[config.mk]
export PLATFORM = asap7
export DESIGN_NAME = ram_burst_master_flat
export DESIGN_NICKNAME = d
export VERILOG_FILES = /design/src/rtl/ram_burst_master_if.sv /design/src/rtl/ram_burst_master.sv /design/src/flat_wrapper.sv
export SDC_FILE = /design/constraint.sdc
export NUM_CORES = 1
export LEC_CHECK = 0
export BUFFER_PORTS_ARGS = -buffer_cell BUFx2_ASAP7_75t_R
export CAP_MARGIN = 0
export CORE_MARGIN = 1
export CORE_UTILIZATION = 45
export CORNER = BC
export CTS_CLUSTER_SIZE = 20
export DETAILED_ROUTE_END_ITERATION = 16
export PLACE_DENSITY = 0.79
export SKIP_LAST_GASP = 1
export SLEW_MARGIN = 20
export SYNTH_ARGS = -nofsm -noshare
export SYNTH_HDL_FRONTEND = slang
export SYNTH_SLANG_ARGS = --single-unit
[constraint.sdc]
# times in ps, capacitances in fF
create_clock -name clk -period 244 [get_ports clk]
set_input_delay 36.6 -clock clk [delete_from_list [all_inputs] [get_ports clk]]
set_output_delay 36.6 -clock clk [all_outputs]
set_load 10 [all_outputs]
[src/rtl/ram_burst_master_if.sv]
// Burst request, write-stream, read-stream and RAM strobe bundle for ram_burst_master.
interface ram_burst_master_if #(
  parameter int ADR  = 10,
  parameter int DATA = 8,
  parameter int LEN  = 8
);
  logic             req_valid;
  logic             req_ready;
  logic             req_write;
  logic [ADR-1:0]   req_addr;
  logic [LEN-1:0]   req_len;
  logic [DATA-1:0]  wr_data;
  logic             wr_valid;
  logic             wr_ready;
  logic [DATA-1:0]  rd_data;
  logic             rd_valid;
  logic             done;
  logic             ram_cs;
  logic             ram_write;
  logic             ram_read;
  logic [ADR-1:0]   ram_addr;
  logic [DATA-1:0]  ram_din;
  logic [DATA-1:0]  ram_dout;

  // Controller side.
  modport master (
    input  req_valid, req_write, req_addr, req_len, wr_data, wr_valid, ram_dout,
    output req_ready, wr_ready, rd_data, rd_valid, done,
           ram_cs, ram_write, ram_read, ram_addr, ram_din
  );

  // Requester / RAM side.
  modport slave (
    output req_valid, req_write, req_addr, req_len, wr_data, wr_valid, ram_dout,
    input  req_ready, wr_ready, rd_data, rd_valid, done,
           ram_cs, ram_write, ram_read, ram_addr, ram_din
  );
endinterface

[src/rtl/ram_burst_master.sv]
// Burst initiator for a single-port synchronous RAM: one access per cycle,
// one-cycle read latency tracked, done pulse at burst end.
module ram_burst_master #(
  parameter int ADR  = 10,
  parameter int DATA = 8,
  parameter int MS   = 1024,
  parameter int LEN  = 8
) (
  input  logic                  clk,
  input  logic                  rst,
  ram_burst_master_if.master    bus
);

  typedef enum logic [1:0] {S_IDLE, S_RD, S_WR, S_WLAST} state_t;

  state_t          r_state,    w_state_n;
  logic [LEN-1:0]  r_cnt,      w_cnt_n;
  logic [ADR-1:0]  r_addr,     w_addr_n;
  logic [ADR-1:0]  r_ram_addr, w_ram_addr_n;
  logic [DATA-1:0] r_din,      w_din_n;
  logic            r_cs,       w_cs_n;
  logic            r_write,    w_write_n;
  logic            r_read,     w_read_n;
  logic            r_done,     w_done_n;
  logic            r_rd_valid;
  logic [ADR-1:0]  w_addr_inc;
  logic            w_req_ready;

  // Address register always points at the beat being (or about to be) strobed.
  assign w_addr_inc  = (r_addr == ADR'(MS - 1)) ? '0 : r_addr + ADR'(1);
  assign w_req_ready = (r_state == S_IDLE);

  assign bus.req_ready = w_req_ready;
  assign bus.wr_ready  = (r_state == S_WR);
  assign bus.ram_cs    = r_cs;
  assign bus.ram_write = r_write;
  assign bus.ram_read  = r_read;
  assign bus.ram_addr  = r_ram_addr;
  assign bus.ram_din   = r_din;
  assign bus.rd_valid  = r_rd_valid;
  assign bus.rd_data   = bus.ram_dout;
  assign bus.done      = r_done;

  // Next-state and next-strobe decode; strobes and done default low each cycle.
  always_comb begin
    w_state_n    = r_state;
    w_cnt_n      = r_cnt;
    w_addr_n     = r_addr;
    w_ram_addr_n = r_ram_addr;
    w_din_n      = r_din;
    w_cs_n       = 1'b0;
    w_write_n    = 1'b0;
    w_read_n     = 1'b0;
    w_done_n     = 1'b0;
    unique case (r_state)
      S_IDLE: begin
        if (bus.req_valid && w_req_ready) begin
          w_addr_n = bus.req_addr;
          w_cnt_n  = bus.req_len;
          if (bus.req_write) begin
            w_state_n = S_WR;
          end else begin
            // First read strobe goes out on the accept edge.
            w_state_n    = S_RD;
            w_cs_n       = 1'b1;
            w_read_n     = 1'b1;
            w_ram_addr_n = bus.req_addr;
          end
        end
      end
      S_RD: begin
        if (r_cnt == '0) begin
          // Last strobe already issued; its data returns with this done.
          w_state_n = S_IDLE;
          w_done_n  = 1'b1;
        end else begin
          w_addr_n     = w_addr_inc;
          w_cnt_n      = r_cnt - LEN'(1);
          w_cs_n       = 1'b1;
          w_read_n     = 1'b1;
          w_ram_addr_n = w_addr_inc;
        end
      end
      S_WR: begin
        // No handshake means a stall: no strobe, address holds.
        if (bus.wr_valid) begin
          w_cs_n       = 1'b1;
          w_write_n    = 1'b1;
          w_ram_addr_n = r_addr;
          w_din_n      = bus.wr_data;
          w_addr_n     = w_addr_inc;
          if (r_cnt == '0) w_state_n = S_WLAST;
          else             w_cnt_n   = r_cnt - LEN'(1);
        end
      end
      S_WLAST: begin
        w_state_n = S_IDLE;
        w_done_n  = 1'b1;
      end
      default: w_state_n = S_IDLE;
    endcase
  end

  // State and registered outputs; rd_valid is ram_read delayed one cycle.
  always_ff @(posedge clk) begin
    if (rst) begin
      r_state    <= S_IDLE;
      r_cnt      <= '0;
      r_addr     <= '0;
      r_ram_addr <= '0;
      r_din      <= '0;
      r_cs       <= 1'b0;
      r_write    <= 1'b0;
      r_read     <= 1'b0;
      r_done     <= 1'b0;
      r_rd_valid <= 1'b0;
    end else begin
      r_state    <= w_state_n;
      r_cnt      <= w_cnt_n;
      r_addr     <= w_addr_n;
      r_ram_addr <= w_ram_addr_n;
      r_din      <= w_din_n;
      r_cs       <= w_cs_n;
      r_write    <= w_write_n;
      r_read     <= w_read_n;
      r_done     <= w_done_n;
      r_rd_valid <= r_read;
    end
  end

endmodule

[src/flat_wrapper.sv]
// flat-port wrapper written by rule: the top's interface ports become plain ports
module ram_burst_master_flat 
#(
  parameter int ADR  = 10,
  parameter int DATA = 8,
  parameter int MS   = 1024,
  parameter int LEN  = 8
)
  (clk, rst, bus_req_valid, bus_req_write, bus_req_addr, bus_req_len, bus_wr_data, bus_wr_valid, bus_ram_dout, bus_req_ready, bus_wr_ready, bus_rd_data, bus_rd_valid, bus_done, bus_ram_cs, bus_ram_write, bus_ram_read, bus_ram_addr, bus_ram_din);
  ram_burst_master_if #(.ADR(ADR), .DATA(DATA), .LEN(LEN)) bus_i ();
  input  logic clk;
  input  logic rst;
  input wire logic [$bits(bus_i.req_valid)-1:0] bus_req_valid;
  input wire logic [$bits(bus_i.req_write)-1:0] bus_req_write;
  input wire logic [$bits(bus_i.req_addr)-1:0] bus_req_addr;
  input wire logic [$bits(bus_i.req_len)-1:0] bus_req_len;
  input wire logic [$bits(bus_i.wr_data)-1:0] bus_wr_data;
  input wire logic [$bits(bus_i.wr_valid)-1:0] bus_wr_valid;
  input wire logic [$bits(bus_i.ram_dout)-1:0] bus_ram_dout;
  output wire logic [$bits(bus_i.req_ready)-1:0] bus_req_ready;
  output wire logic [$bits(bus_i.wr_ready)-1:0] bus_wr_ready;
  output wire logic [$bits(bus_i.rd_data)-1:0] bus_rd_data;
  output wire logic [$bits(bus_i.rd_valid)-1:0] bus_rd_valid;
  output wire logic [$bits(bus_i.done)-1:0] bus_done;
  output wire logic [$bits(bus_i.ram_cs)-1:0] bus_ram_cs;
  output wire logic [$bits(bus_i.ram_write)-1:0] bus_ram_write;
  output wire logic [$bits(bus_i.ram_read)-1:0] bus_ram_read;
  output wire logic [$bits(bus_i.ram_addr)-1:0] bus_ram_addr;
  output wire logic [$bits(bus_i.ram_din)-1:0] bus_ram_din;
  assign bus_i.req_valid = bus_req_valid;
  assign bus_i.req_write = bus_req_write;
  assign bus_i.req_addr = bus_req_addr;
  assign bus_i.req_len = bus_req_len;
  assign bus_i.wr_data = bus_wr_data;
  assign bus_i.wr_valid = bus_wr_valid;
  assign bus_i.ram_dout = bus_ram_dout;
  assign bus_req_ready = bus_i.req_ready;
  assign bus_wr_ready = bus_i.wr_ready;
  assign bus_rd_data = bus_i.rd_data;
  assign bus_rd_valid = bus_i.rd_valid;
  assign bus_done = bus_i.done;
  assign bus_ram_cs = bus_i.ram_cs;
  assign bus_ram_write = bus_i.ram_write;
  assign bus_ram_read = bus_i.ram_read;
  assign bus_ram_addr = bus_i.ram_addr;
  assign bus_ram_din = bus_i.ram_din;
  ram_burst_master #(.ADR(ADR), .DATA(DATA), .MS(MS), .LEN(LEN)) u_core (.clk(clk), .rst(rst), .bus(bus_i));
endmodule
# == Yosys cells after proc, flatten, opt, wreduce, memory -nomap -nowiden ==
# Cells that the tools add are included.
# op_classes
n_addsub,2
eq_ne,10
n_mux,27
bitwise_logic,1
reduce_logical,10
# ops
op,n
10-bit two-way mux,7
10-bit one-hot mux with 3 select lines,2
8-bit two-way mux,3
8-bit one-hot mux with 3 select lines,1
"10-bit by 1-bit adder with 10-bit output, second input constant",1
"10-bit equality test, second input constant",1
2-bit two-way mux,5
8-bit logical NOT,1
"2-bit inequality test, second input constant",4
2-bit one-hot mux with 4 select lines,1
4-bit AND reduction,2
"8-bit by 1-bit subtractor with 8-bit output, second input constant",1
1-bit two-way mux,5
5-bit AND reduction,1
"2-bit equality test, second input constant",2
"2-bit by 1-bit inequality test with 1-bit output, second input constant",2
1-bit one-hot mux with 2 select lines,2
1-bit one-hot mux with 3 select lines,1
3-bit AND reduction,1
3-bit nonzero test,1
"2-bit by 1-bit equality test with 1-bit output, second input constant",1
2-bit logical NOT,1
2-bit AND reduction,1
2-bit OR reduction,1
other kinds (2),2
# totals
ff_bits,43
input_bits,39
output_inout_bits,33
wordCells,60

# == Depth between registers and ports, before layout ==
# Gate-level depths: netlist (run 1).
# logic_depth
word_depth,4
depth_mapped,7
mapped_depth_nobuf,6

# == Least setup slack after synthesis (run 1) ==
# OpenSTA, ideal clock, no wires.
# synth_timing
path_kind,register -> register
startpoint,register u_core.r_state[1]
endpoint,register u_core.r_din[0] (netlist: u_core.bus.ram_din[0])
arrival_ps,208.5
required_time_ps,233.8
path_slack_ps,25.3
stages_incl_launch_ff,8
n_path_buf,2
period_less_slack_ps,218.7
path_cell_list,DFFHQNx1 -> BUFx3 -> INVx2 -> NAND2x1 -> INVx1 -> BUFx2 -> AO21x1 -> OA211x2
# synth_between
elab_chain_cells,2
# synth_lines
element,line_no,text
start: declaration,ram_burst_master.sv:16,"state_t r_state, w_state_n;"
start signal: assignment,ram_burst_master.sv:118,r_state <= w_state_n;
2-bit equality test,--,
via bus_wr_ready,flat_wrapper.sv:21,output wire logic [$bits(bus_i.wr_ready)-1:0] bus_wr_ready;
2-bit AND reduction (no line),--,
end signal: assignment,ram_burst_master.sv:122,r_din <= w_din_n;
end: declaration,ram_burst_master.sv:20,"logic [DATA-1:0] r_din, w_din_n;"
# The timed path passes the listed nets, and every way through them passes these cells.
# A chain may end at the register's enable or synchronous reset.

# == Worst setup path after layout (run 1) ==
# layout_timing
startpoint,register u_core.r_state[0]
endpoint,output port bus_wr_ready
# layout_between
elab_chain_cells,1
# layout_lines
element,line_no,text
2-bit equality test,ram_burst_master.sv:34,assign bus.wr_ready = (r_state == S_WR);
end: declaration,flat_wrapper.sv:21,
# No other way between the ends.

==> impl_metrics.tcl, run 1 <==
set metrics [dict create \
    m4WireLength_um 80 \
    cts_hold_buf 0 \
    crit_slowest_cell "DFFHQNx2" \
    synth_comb_area_leader "compound AO/OA/AOI/OAI gates" \
    critPathArrivalTime_ps 190 \
    switching_share 0.405 \
    drive_above_1_share 0.378 \
    setup_viol 0 \
    synthTopCellsByArea "DFFHQNx1, AO21x1, OA211x2, NAND2x1, BUFx2" \
    die_h_um 11.2 \
    clk_pin_slew_ps 31 \
    port_buffers 55 \
    fillers 446 \
    synthAdderAreaFrac 0 \
    drtIter0Drc 97 \
    grt_setup_unrepaired "false" \
    overflow 0 \
    worstSetupPathType "flop to output pin" \
    grt_start_max_net_pins 19 \
    globalplace.congestion 0.578 \
    synthTopCellsByCount "DFFHQNx1, AO21x1, INVx1" \
    fin_nets 403 \
    rrSetupSlack_ps 24 \
    max_cap_violations 0 \
    finalHoldViolations 0 \
    yosysSeqAreaShare 0.326 \
    worstSetupStartpointType "flop" \
    clockPowerShare 0.150 \
    slew-limit-headroom 0.748 \
    min_from "bus_wr_data[4]" \
    fin_crit_sh 0.927 \
    syn-cell-area_um2 38.5 \
    worst-path-max-fanout 13 \
    setup_tns_ps 0 \
    via_per_inst 7.17 \
    cp.required_ps 207 \
    first_global_vias 2909 \
    wl_m2_um 291 \
    std_cell_rows 33 \
    r2r_start "u_core.r_state[0]$_SDFFE_PP0P_" \
    synth_flop_cell "DFFHQNx1" \
    syn_to_final_growth_pct 14.3 \
    dpl.hpwl_um 576 \
    antennaDiodeCount 0 \
    tightest_slew_ps 80.5 \
    end_kind "output pin" \
    clock_sinks 43 \
    synth-async-reset-ratio 0 \
    switchingPower_w 0.000430 \
    synthXorXnorAreaFrac 0.0296 \
    finalPower_w 0.00106 \
    yosysTopAreaCell "DFFHQNx1" \
    dr_wl_m3_um 376 \
    routedWlPerCell_um 1.82 \
    cts_root_buf "BUFx2" \
    synth_compound_area_frac 0.343 \
    ff_latch_area_um2 12.6 \
    status "complete, no violations" \
    clock_skew_ps 4.32 \
    slew_viol_final 0 \
    power_frac_seq 0.363 \
    synth_cell_types 33 \
    holdPathEnd "u_core.bus.ram_din[4]$_SDFFE_PP0P_" \
    totalWireLength_um 785 \
    min_path_cells 2 \
    fin_crit_ps 226 \
    insertion_delay_ps 41 \
    crit_chain "BUFx6f > NAND2x2 > INVx3 > BUFx3" \
    grt_pass1_wl_mm 1.29 \
    cts_max_path_buffers 2 \
    tritoncts "done" \
    numCtsBuffers 5 \
    ant_nets 0 \
    remaining_drc_errors 0 \
    avgSynthCellArea_um2 0.119 \
    synth.ff_latch_count 43 \
    cpPeakStageDelay_ps 58 \
    synth-simple-area-share 0.193 \
    synth_warnings 1 \
    post-synth-top-count-cell "DFFHQNx1" \
    max_clock_freq_mhz 4420 \
    io_pins 72 \
    peakVddDrop_uv 5440 \
    cts_max_level 2 \
    synth_top_area_share 0.326 \
    core-area_um2 81.8 \
    first_pass_iters 4 \
    share_comb_of_total_power 0.487 \
    cts_setup_buffers 0 \
    worstRegToRegCells 6 \
    internal-power_w 0.000631 \
    multi_input_area_um2 21.8 \
    vias 3089 \
    start_util 0.470 \
    grt_util_all_layers 0.0777 \
    p_per_area_nw_per_um2 24200 \
    fp.dieArea_um2 126 \
    reg2reg_to "u_core.bus.ram_addr[5]$_SDFFE_PP0P_" \
    die_w_um 11.2 \
    synth_nets 361 \
    hold_class "primary input to flop" \
    p_leak_nw 26.1 \
    postSynthCellCount 322 \
]
## worst max-delay path by stage
stage	endpoint	slack (ps)	start	cells after the start
5_1_grt	bus_wr_ready	13	u_core.r_state[0]$_SDFFE_PP0P_	4
6_report	bus_wr_ready	18	u_core.r_state[0]$_SDFFE_PP0P_	4
3_5_place_dp	u_core.bus.ram_din[5]$_SDFFE_PP0P_	20	u_core.r_state[1]$_SDFFE_PP0P_	5
4_1_cts	bus_wr_ready	3	u_core.r_state[0]$_SDFFE_PP0P_	4
2_1_floorplan	u_core.bus.ram_din[0]$_SDFFE_PP0P_	25	u_core.r_state[1]$_SDFFE_PP0P_	7
3_3_place_gp	u_core.bus.ram_din[4]$_SDFFE_PP0P_	27	u_core.r_state[1]$_SDFFE_PP0P_	5
## cells by family after synthesis
family | after synthesis
DFF | 43
and+or+nand+nor | 81
buffers and inverters | 70
xor gates and xnor gates | 7
AOI/OAI and AO/OA | 121
## placed cells by master (no fill, tap or decap), types with 2 or more instances in the layout
| master | netlist | layout |
|---|---|---|
| AOI221x1 | 3 | 3 |
| AO21x1 | 41 | 41 |
| XOR2x2 | 4 | 4 |
| INVx3 | 0 | 2 |
| AO221x1 | 2 | 2 |
| OA21x2 | 16 | 16 |
| OA211x2 | 21 | 21 |
| OR4x1 | 5 | 5 |
| AND3x1 | 13 | 13 |
| BUFx2 | 26 | 59 |
| AO32x1 | 14 | 14 |
| AND4x2 | 2 | 2 |
| AOI211x1 | 3 | 3 |
| NOR2x1 | 15 | 15 |
| DFFHQNx1 | 43 | 41 |
| INVx2 | 2 | 2 |
| NAND2x1 | 23 | 22 |
| OAI21x1 | 10 | 10 |
| DFFHQNx2 | 0 | 2 |
| AND2x2 | 8 | 8 |
| XNOR2x2 | 2 | 2 |
| INVx1 | 36 | 35 |
| AOI21x1 | 10 | 10 |
| OR3x1 | 8 | 8 |
| BUFx3 | 5 | 12 |
## flip-flops by register name, summed over array words and instances, names as in the netlist
register	cells
u_core.bus.ram_cs	1
u_core.r_cnt	8
u_core.bus.ram_din	8
u_core.bus.done	1
u_core.r_addr	10
u_core.bus.ram_addr	10
u_core.bus.ram_read	1
u_core.bus.ram_write	1
u_core.bus.rd_valid	1
u_core.r_state	2
## power by group through the flow
stage / clock network [W] / logic [W] / registers (W)
after global placement: 0 / 0.000510 / 0.000394
after CTS: 0.000160 / 0.000516 / 0.000384
after floorplan: 0 / 0.000469 / 0.000383
after global routing: 0.000168 / 0.000536 / 0.000388
after detailed placement: 0 / 0.000514 / 0.000395
final: 0.000159 / 0.000517 / 0.000385
## per-layer routing
layer  share of wire  vias to the layer above  track usage
M7                 0                        -            0
M6                 0                        0      0.00103
M5             0.046                        4       0.0238
M4              0.10                       54       0.0226
M3              0.48                      210        0.157
M2              0.37                     1616        0.174
M1                 -                     1205            -
## through the flow
| stage | area, um2 | utilization | setup slack, ps | hold WS, ps | cells |
|---|---|---|---|---|---|
| 5_1_grt | 43.9 | 0.537 | 13.0 | 11.4 | 431 |
| 4_1_cts | 43.9 | 0.537 | 3.12 | 12.8 | 431 |
| 2_1_floorplan | 38.5 | - | 25.3 | 36.0 | 322 |
| 3_3_place_gp | 43.0 | 0.526 | 27.2 | 36.8 | 423 |
| 3_5_place_dp | 43.0 | 0.526 | 20.4 | 37.9 | 423 |
| 6_report | 43.9 | 0.537 | 17.9 | 12.9 | 431 |
## final cells by class
type                    instances  area share
flip-flops and latches         43       0.286
repair buffers                 67       0.117
clock inverters                 1     0.00166
clock buffers                   7      0.0163
well taps                      66      0.0438
inverters                      38      0.0392
multi-input cells             209       0.496
## worst max-delay path, delay by kind of cell, from the launching register on
kind	cells	cell delay, ps
buffers and inverters	3	65
DFF	1	58
and+or+nand+nor	1	20
## repair_timing
action                     CTS  global route
setup endpoints to repair    1             1
gates resized for setup      5             1
cloned                       0             0
No activity file was read; power rests on OpenSTA's default activity.
==> inputs of run 2 (changes only) <==
==> constraint.sdc (replaced) <==
# times in ps, capacitances in fF
create_clock -name clk -period 230 [get_ports clk]
set_input_delay 34.5 -clock clk [delete_from_list [all_inputs] [get_ports clk]]
set_output_delay 34.5 -clock clk [all_outputs]
set_load 10 [all_outputs]
==> impl_metrics.tcl, run 2 (synthesis gave the netlist of run 1 again) <==
set metrics [dict create \
    cts_max_level 2 \
    port_buffers 55 \
    tightest_slew_ps 77.3 \
    mostFrequentLayoutCell "BUFx2" \
    fin_nets 414 \
    grt_setup_unrepaired "false" \
    die_h_um 11.2 \
    clock_sinks 43 \
    worstSetupStartpointType "flop" \
    io_pins 72 \
    clk_pin_slew_ps 31 \
    max_cap_violations 0 \
    crit_top_cell "INVx3" \
    first_global_vias 2926 \
    hold_class "primary input to flop" \
    ant_nets 0 \
    grt_start_max_net_pins 25 \
    std_cell_rows 33 \
    via_per_inst 7.03 \
    numCtsBuffers 5 \
    slew_viol_final 0 \
    slew-limit-headroom 0.758 \
    cts_max_path_buffers 2 \
    drive_above_1_share 0.388 \
    die_w_um 11.2 \
    core-area_um2 81.8 \
    dpl.hpwl_um 592 \
    wl_m2_um 288 \
    worstSetupPathType "flop to output pin" \
    routedWlPerCell_um 1.83 \
    min_path_cells 2 \
    m4WireLength_um 76 \
    syn_to_final_growth_pct 16.6 \
    setup_tns_ps 0 \
    worst-path-max-fanout 24 \
    overflow 0 \
    end_kind "output pin" \
    max_clock_freq_mhz 4600 \
    fp.dieArea_um2 126 \
    p_per_area_nw_per_um2 25500 \
    grt_util_all_layers 0.0793 \
    cp.required_ps 196 \
    vias 3107 \
    globalplace.congestion 0.554 \
    totalWireLength_um 811 \
    clock_skew_ps 4.10 \
    peakVddDrop_uv 5280 \
    tritoncts "done" \
    grt_pass1_wl_mm 1.30 \
    finalHoldViolations 0 \
    fin_crit_ps 218 \
    setup_viol 0 \
    cts_root_buf "BUFx2" \
    fin_crit_sh 0.946 \
    antennaDiodeCount 0 \
    layout_common_cells "BUFx2, DFFHQNx1, AO21x1" \
    insertion_delay_ps 42 \
    post-route-util 0.548 \
    start_util 0.470 \
    remaining_drc_errors 0 \
    status "complete, no violations" \
    rrSetupSlack_ps 15 \
    drtIter0Drc 69 \
    crit_slowest_cell "DFFHQNx1" \
    cpPeakStageDelay_ps 43 \
    dr_wl_m3_um 398 \
    worstRegToRegCells 6 \
    critPathArrivalTime_ps 183 \
    crit_chain "BUFx6f > INVx3 > NAND2x1 > INVx3 > BUFx4f" \
    first_pass_iters 5 \
    p_leak_nw 27.0 \
]
[run 2: critical path, delay by kind of cell, from the launching register on]
family / cells / cell delay, ps
buffers and inverters: 4 / 75
and+or+nand+nor: 1 / 18
DFF: 1 / 43
[run 2: area by class of cell]
type | count | area [um2]
Clock buffer | 6 | 0.598
Multi-Input combinational cell | 209 | 21.8
Tap cell | 66 | 1.92
Timing Repair Buffer | 78 | 6.12
Fill cell | 470 | 36.9
Sequential cell | 43 | 12.5
Clock inverter | 2 | 0.175
Inverter | 38 | 1.74
[run 2: through the flow]
stage	instance area (um2)	hold WS, ps	cells	total power (W)	worst slack, ps
finish	44.8	9.78	442	0.00114	12.4
global route	44.8	8.63	442	0.00118	3.54
CTS	44.5	9.59	439	0.00114	1.25
detailed placement	43.7	37.0	431	0.000979	22.5
global placement	43.7	36.7	431	0.000973	24.2
floorplan	38.5	36.0	322	0.000904	11.3
[run 2: worst paths after layout]
check,start,end
setup / recovery,u_core.r_state[1]$_SDFFE_PP0P_,bus_wr_ready
hold / removal,rst,u_core.bus.rd_valid$_SDFF_PP0_
setup reg to reg,u_core.r_state[0]$_SDFFE_PP0P_,u_core.r_cnt[4]$_SDFFE_PP0P_
hold reg to reg,u_core.bus.ram_read$_SDFF_PP0_,u_core.bus.rd_valid$_SDFF_PP0_
[run 2: what timing repair did]
item                                    in CTS  in global routing
gates resized for setup                      3                  2
setup buffers                                0                  3
endpoints found under the setup margin       1                  1
hold buffers                                 0                  0
endpoints found under the hold margin        0                  0
[run 2: power breakdown]
group | total [W] | internal (W) | switching, W
clock network | 0.000168 | 0.0000659 | 0.000103
registers | 0.000396 | 0.000361 | 0.0000357
logic | 0.000578 | 0.000251 | 0.000328
[run 2: metal layers]
layer  GRT usage  vias up
M1             -     1228
M2         0.166     1623
M3         0.166      195
M4        0.0207       57
M5        0.0312        4
M6       0.00103        0
M7             0        -
==> inputs of run 3 (changes only) <==
--- a/config.mk
+++ b/config.mk
@@ -13,6 +13,7 @@
 export CTS_CLUSTER_SIZE = 20
 export DETAILED_ROUTE_END_ITERATION = 16
 export PLACE_DENSITY = 0.79
+export SETUP_SLACK_MARGIN = 40.0
 export SKIP_LAST_GASP = 1
 export SLEW_MARGIN = 20
 export SYNTH_ARGS = -nofsm -noshare
==> impl_metrics.tcl, run 3 (synthesis gave the netlist of run 1 again) <==
set metrics [dict create \
    setup_viol 0 \
    setup.worst_path.start "u_core.r_state[1]$_SDFFE_PP0P_" \
    grt_pass1_wl_mm 1.34 \
    cts_root_buf "BUFx2" \
    worstSetupPathType "flop to flop" \
    cts_max_path_buffers 2 \
    slew_viol_final 0 \
    finalHoldViolations 0 \
    p_leak_nw 31.6 \
    slew-limit-headroom 0.761 \
    antennaDiodeCount 0 \
    dpl.hpwl_um 583 \
    worst-path-max-fanout 7 \
    insertion_delay_ps 42 \
    end_kind "flop" \
    start_util 0.470 \
    grt_setup_unrepaired "true" \
    numCtsBuffers 5 \
    core-area_um2 81.8 \
    fin_nets 441 \
    globalplace.congestion 0.552 \
    p_per_area_nw_per_um2 26200 \
    dpl_cell_area_um2 43.4 \
    via_per_inst 6.90 \
    vias 3234 \
    rrSetupSlack_ps 37 \
    mostFrequentLayoutCell "BUFx2" \
    stdcell_area_um2 48.4 \
    ant_nets 0 \
    clock_sinks 43 \
    grt_util_all_layers 0.0819 \
    layout_common_cells "BUFx2, AO21x1, BUFx3, DFFHQNx1, INVx1" \
    overflow 0 \
    die_w_um 11.2 \
    fin_crit_sh 0.837 \
    drtIter0Drc 74 \
    fp.dieArea_um2 126 \
    worstSetupStartpointType "flop" \
    max_clock_freq_mhz 5190 \
    clock_skew_ps 3.85 \
    clk_pin_slew_ps 34 \
    worstRegToRegCells 6 \
    hold_class "primary input to flop" \
    peakVddDrop_uv 5650 \
    fin_crit_ps 193 \
    r2r_start "u_core.r_state[1]$_SDFFE_PP0P_" \
    max_cap_violations 0 \
    cts_max_level 2 \
    tightest_slew_ps 76.3 \
    critPathArrivalTime_ps 225 \
    grt_start_max_net_pins 25 \
    io_pins 72 \
    setup_tns_ps 0 \
    cp.required_ps 262 \
    remaining_drc_errors 0 \
    timing.hold.ws_ps 9.78 \
    status "complete, no violations" \
    crit_path_end "u_core.r_addr[8]$_SDFFE_PP0P_" \
    reg2reg_to "u_core.r_addr[8]$_SDFFE_PP0P_" \
    die_h_um 11.2 \
    std_cell_rows 33 \
    syn_to_final_growth_pct 25.9 \
    first_global_vias 3053 \
    totalWireLength_um 862 \
    port_buffers 55 \
    tritoncts "done" \
    routedWlPerCell_um 1.84 \
    first_pass_iters 4 \
    drive_above_1_share 0.462 \
    cts_hold_buf 0 \
]
## run 3: cell count changes in the layout (fill, tap and decap cells not counted), moves of 2 or more
cell      delta
DFFHQNx2     +3
INVx3        -2
DFFHQNx1     -3
BUFx3       +18
BUFx6f      +10
NAND2x1      -4
NAND2x2      +4
## run 3: what timing repair did
action	in CTS	in global routing
pin swaps	8	7
gates cloned	1	0
setup endpoints to repair	37	20
setup buffers	25	8
resized for setup	17	11
## run 3: worst min path at each step
stage | from | end | slack (ps) | depth (start not counted)
after floorplan | u_core.bus.ram_read$_SDFF_PP0_ | u_core.bus.rd_valid$_SDFF_PP0_ | 36 | 1
after global placement | u_core.bus.ram_read$_SDFF_PP0_ | u_core.bus.rd_valid$_SDFF_PP0_ | 38 | 1
after detailed placement | u_core.bus.ram_read$_SDFF_PP0_ | u_core.bus.rd_valid$_SDFF_PP0_ | 38 | 1
after CTS | bus_wr_data[7] | u_core.bus.ram_din[7]$_SDFFE_PP0P_ | 10 | 2
after global routing | bus_wr_data[1] | u_core.bus.ram_din[1]$_SDFFE_PP0P_ | 7 | 2
final | bus_wr_data[7] | u_core.bus.ram_din[7]$_SDFFE_PP0P_ | 10 | 2
## run 3: report_power, final
part	switching (W)	internal (W)
Sequential	0.0000316	0.000362
Combinational	0.000357	0.000314
Clock	0.000107	0.0000959
## run 3: area by class of cell
cell class	count	area, um2
multi-input combinational	209	22.1
clock inverter	2	0.204
sequential	43	12.6
timing repair buffer	105	9.04
fill	448	33.4
inverter	38	1.76
clock buffer	6	0.802
tap	66	1.92
## run 3: metal layers
| layer | vias to the layer above | GRT usage | wire, um | share of wire |
|---|---|---|---|---|
| M1 | 1282 | - | - | - |
| M2 | 1677 | 0.172 | 280 | 0.32 |
| M3 | 215 | 0.168 | 440 | 0.51 |
| M4 | 60 | 0.0268 | 96 | 0.11 |
| M5 | 0 | 0.0312 | 44 | 0.051 |
| M6 | 0 | 0 | 0 | 0 |
| M7 | - | 0 | 0 | 0 |
## run 3: worst max-delay path, cell delays in order (launching register included)
cell and delay [ps]:
DFFHQNx2 53, BUFx2 24, XOR2x2 34, BUFx6f 17
AND4x1 23, AO21x1 12, AO32x1 18
## run 3: stage by stage
stage,cells,util,power (W),worst slack (ps)
final,469,0.592,0.00127,37.5
after global routing,469,0.592,0.00130,34.1
after CTS,461,0.577,0.00123,38.4
after detailed placement,427,0.531,0.000971,19.6
after global placement,427,0.531,0.000966,23.6
after floorplan,322,-,0.000908,31.0
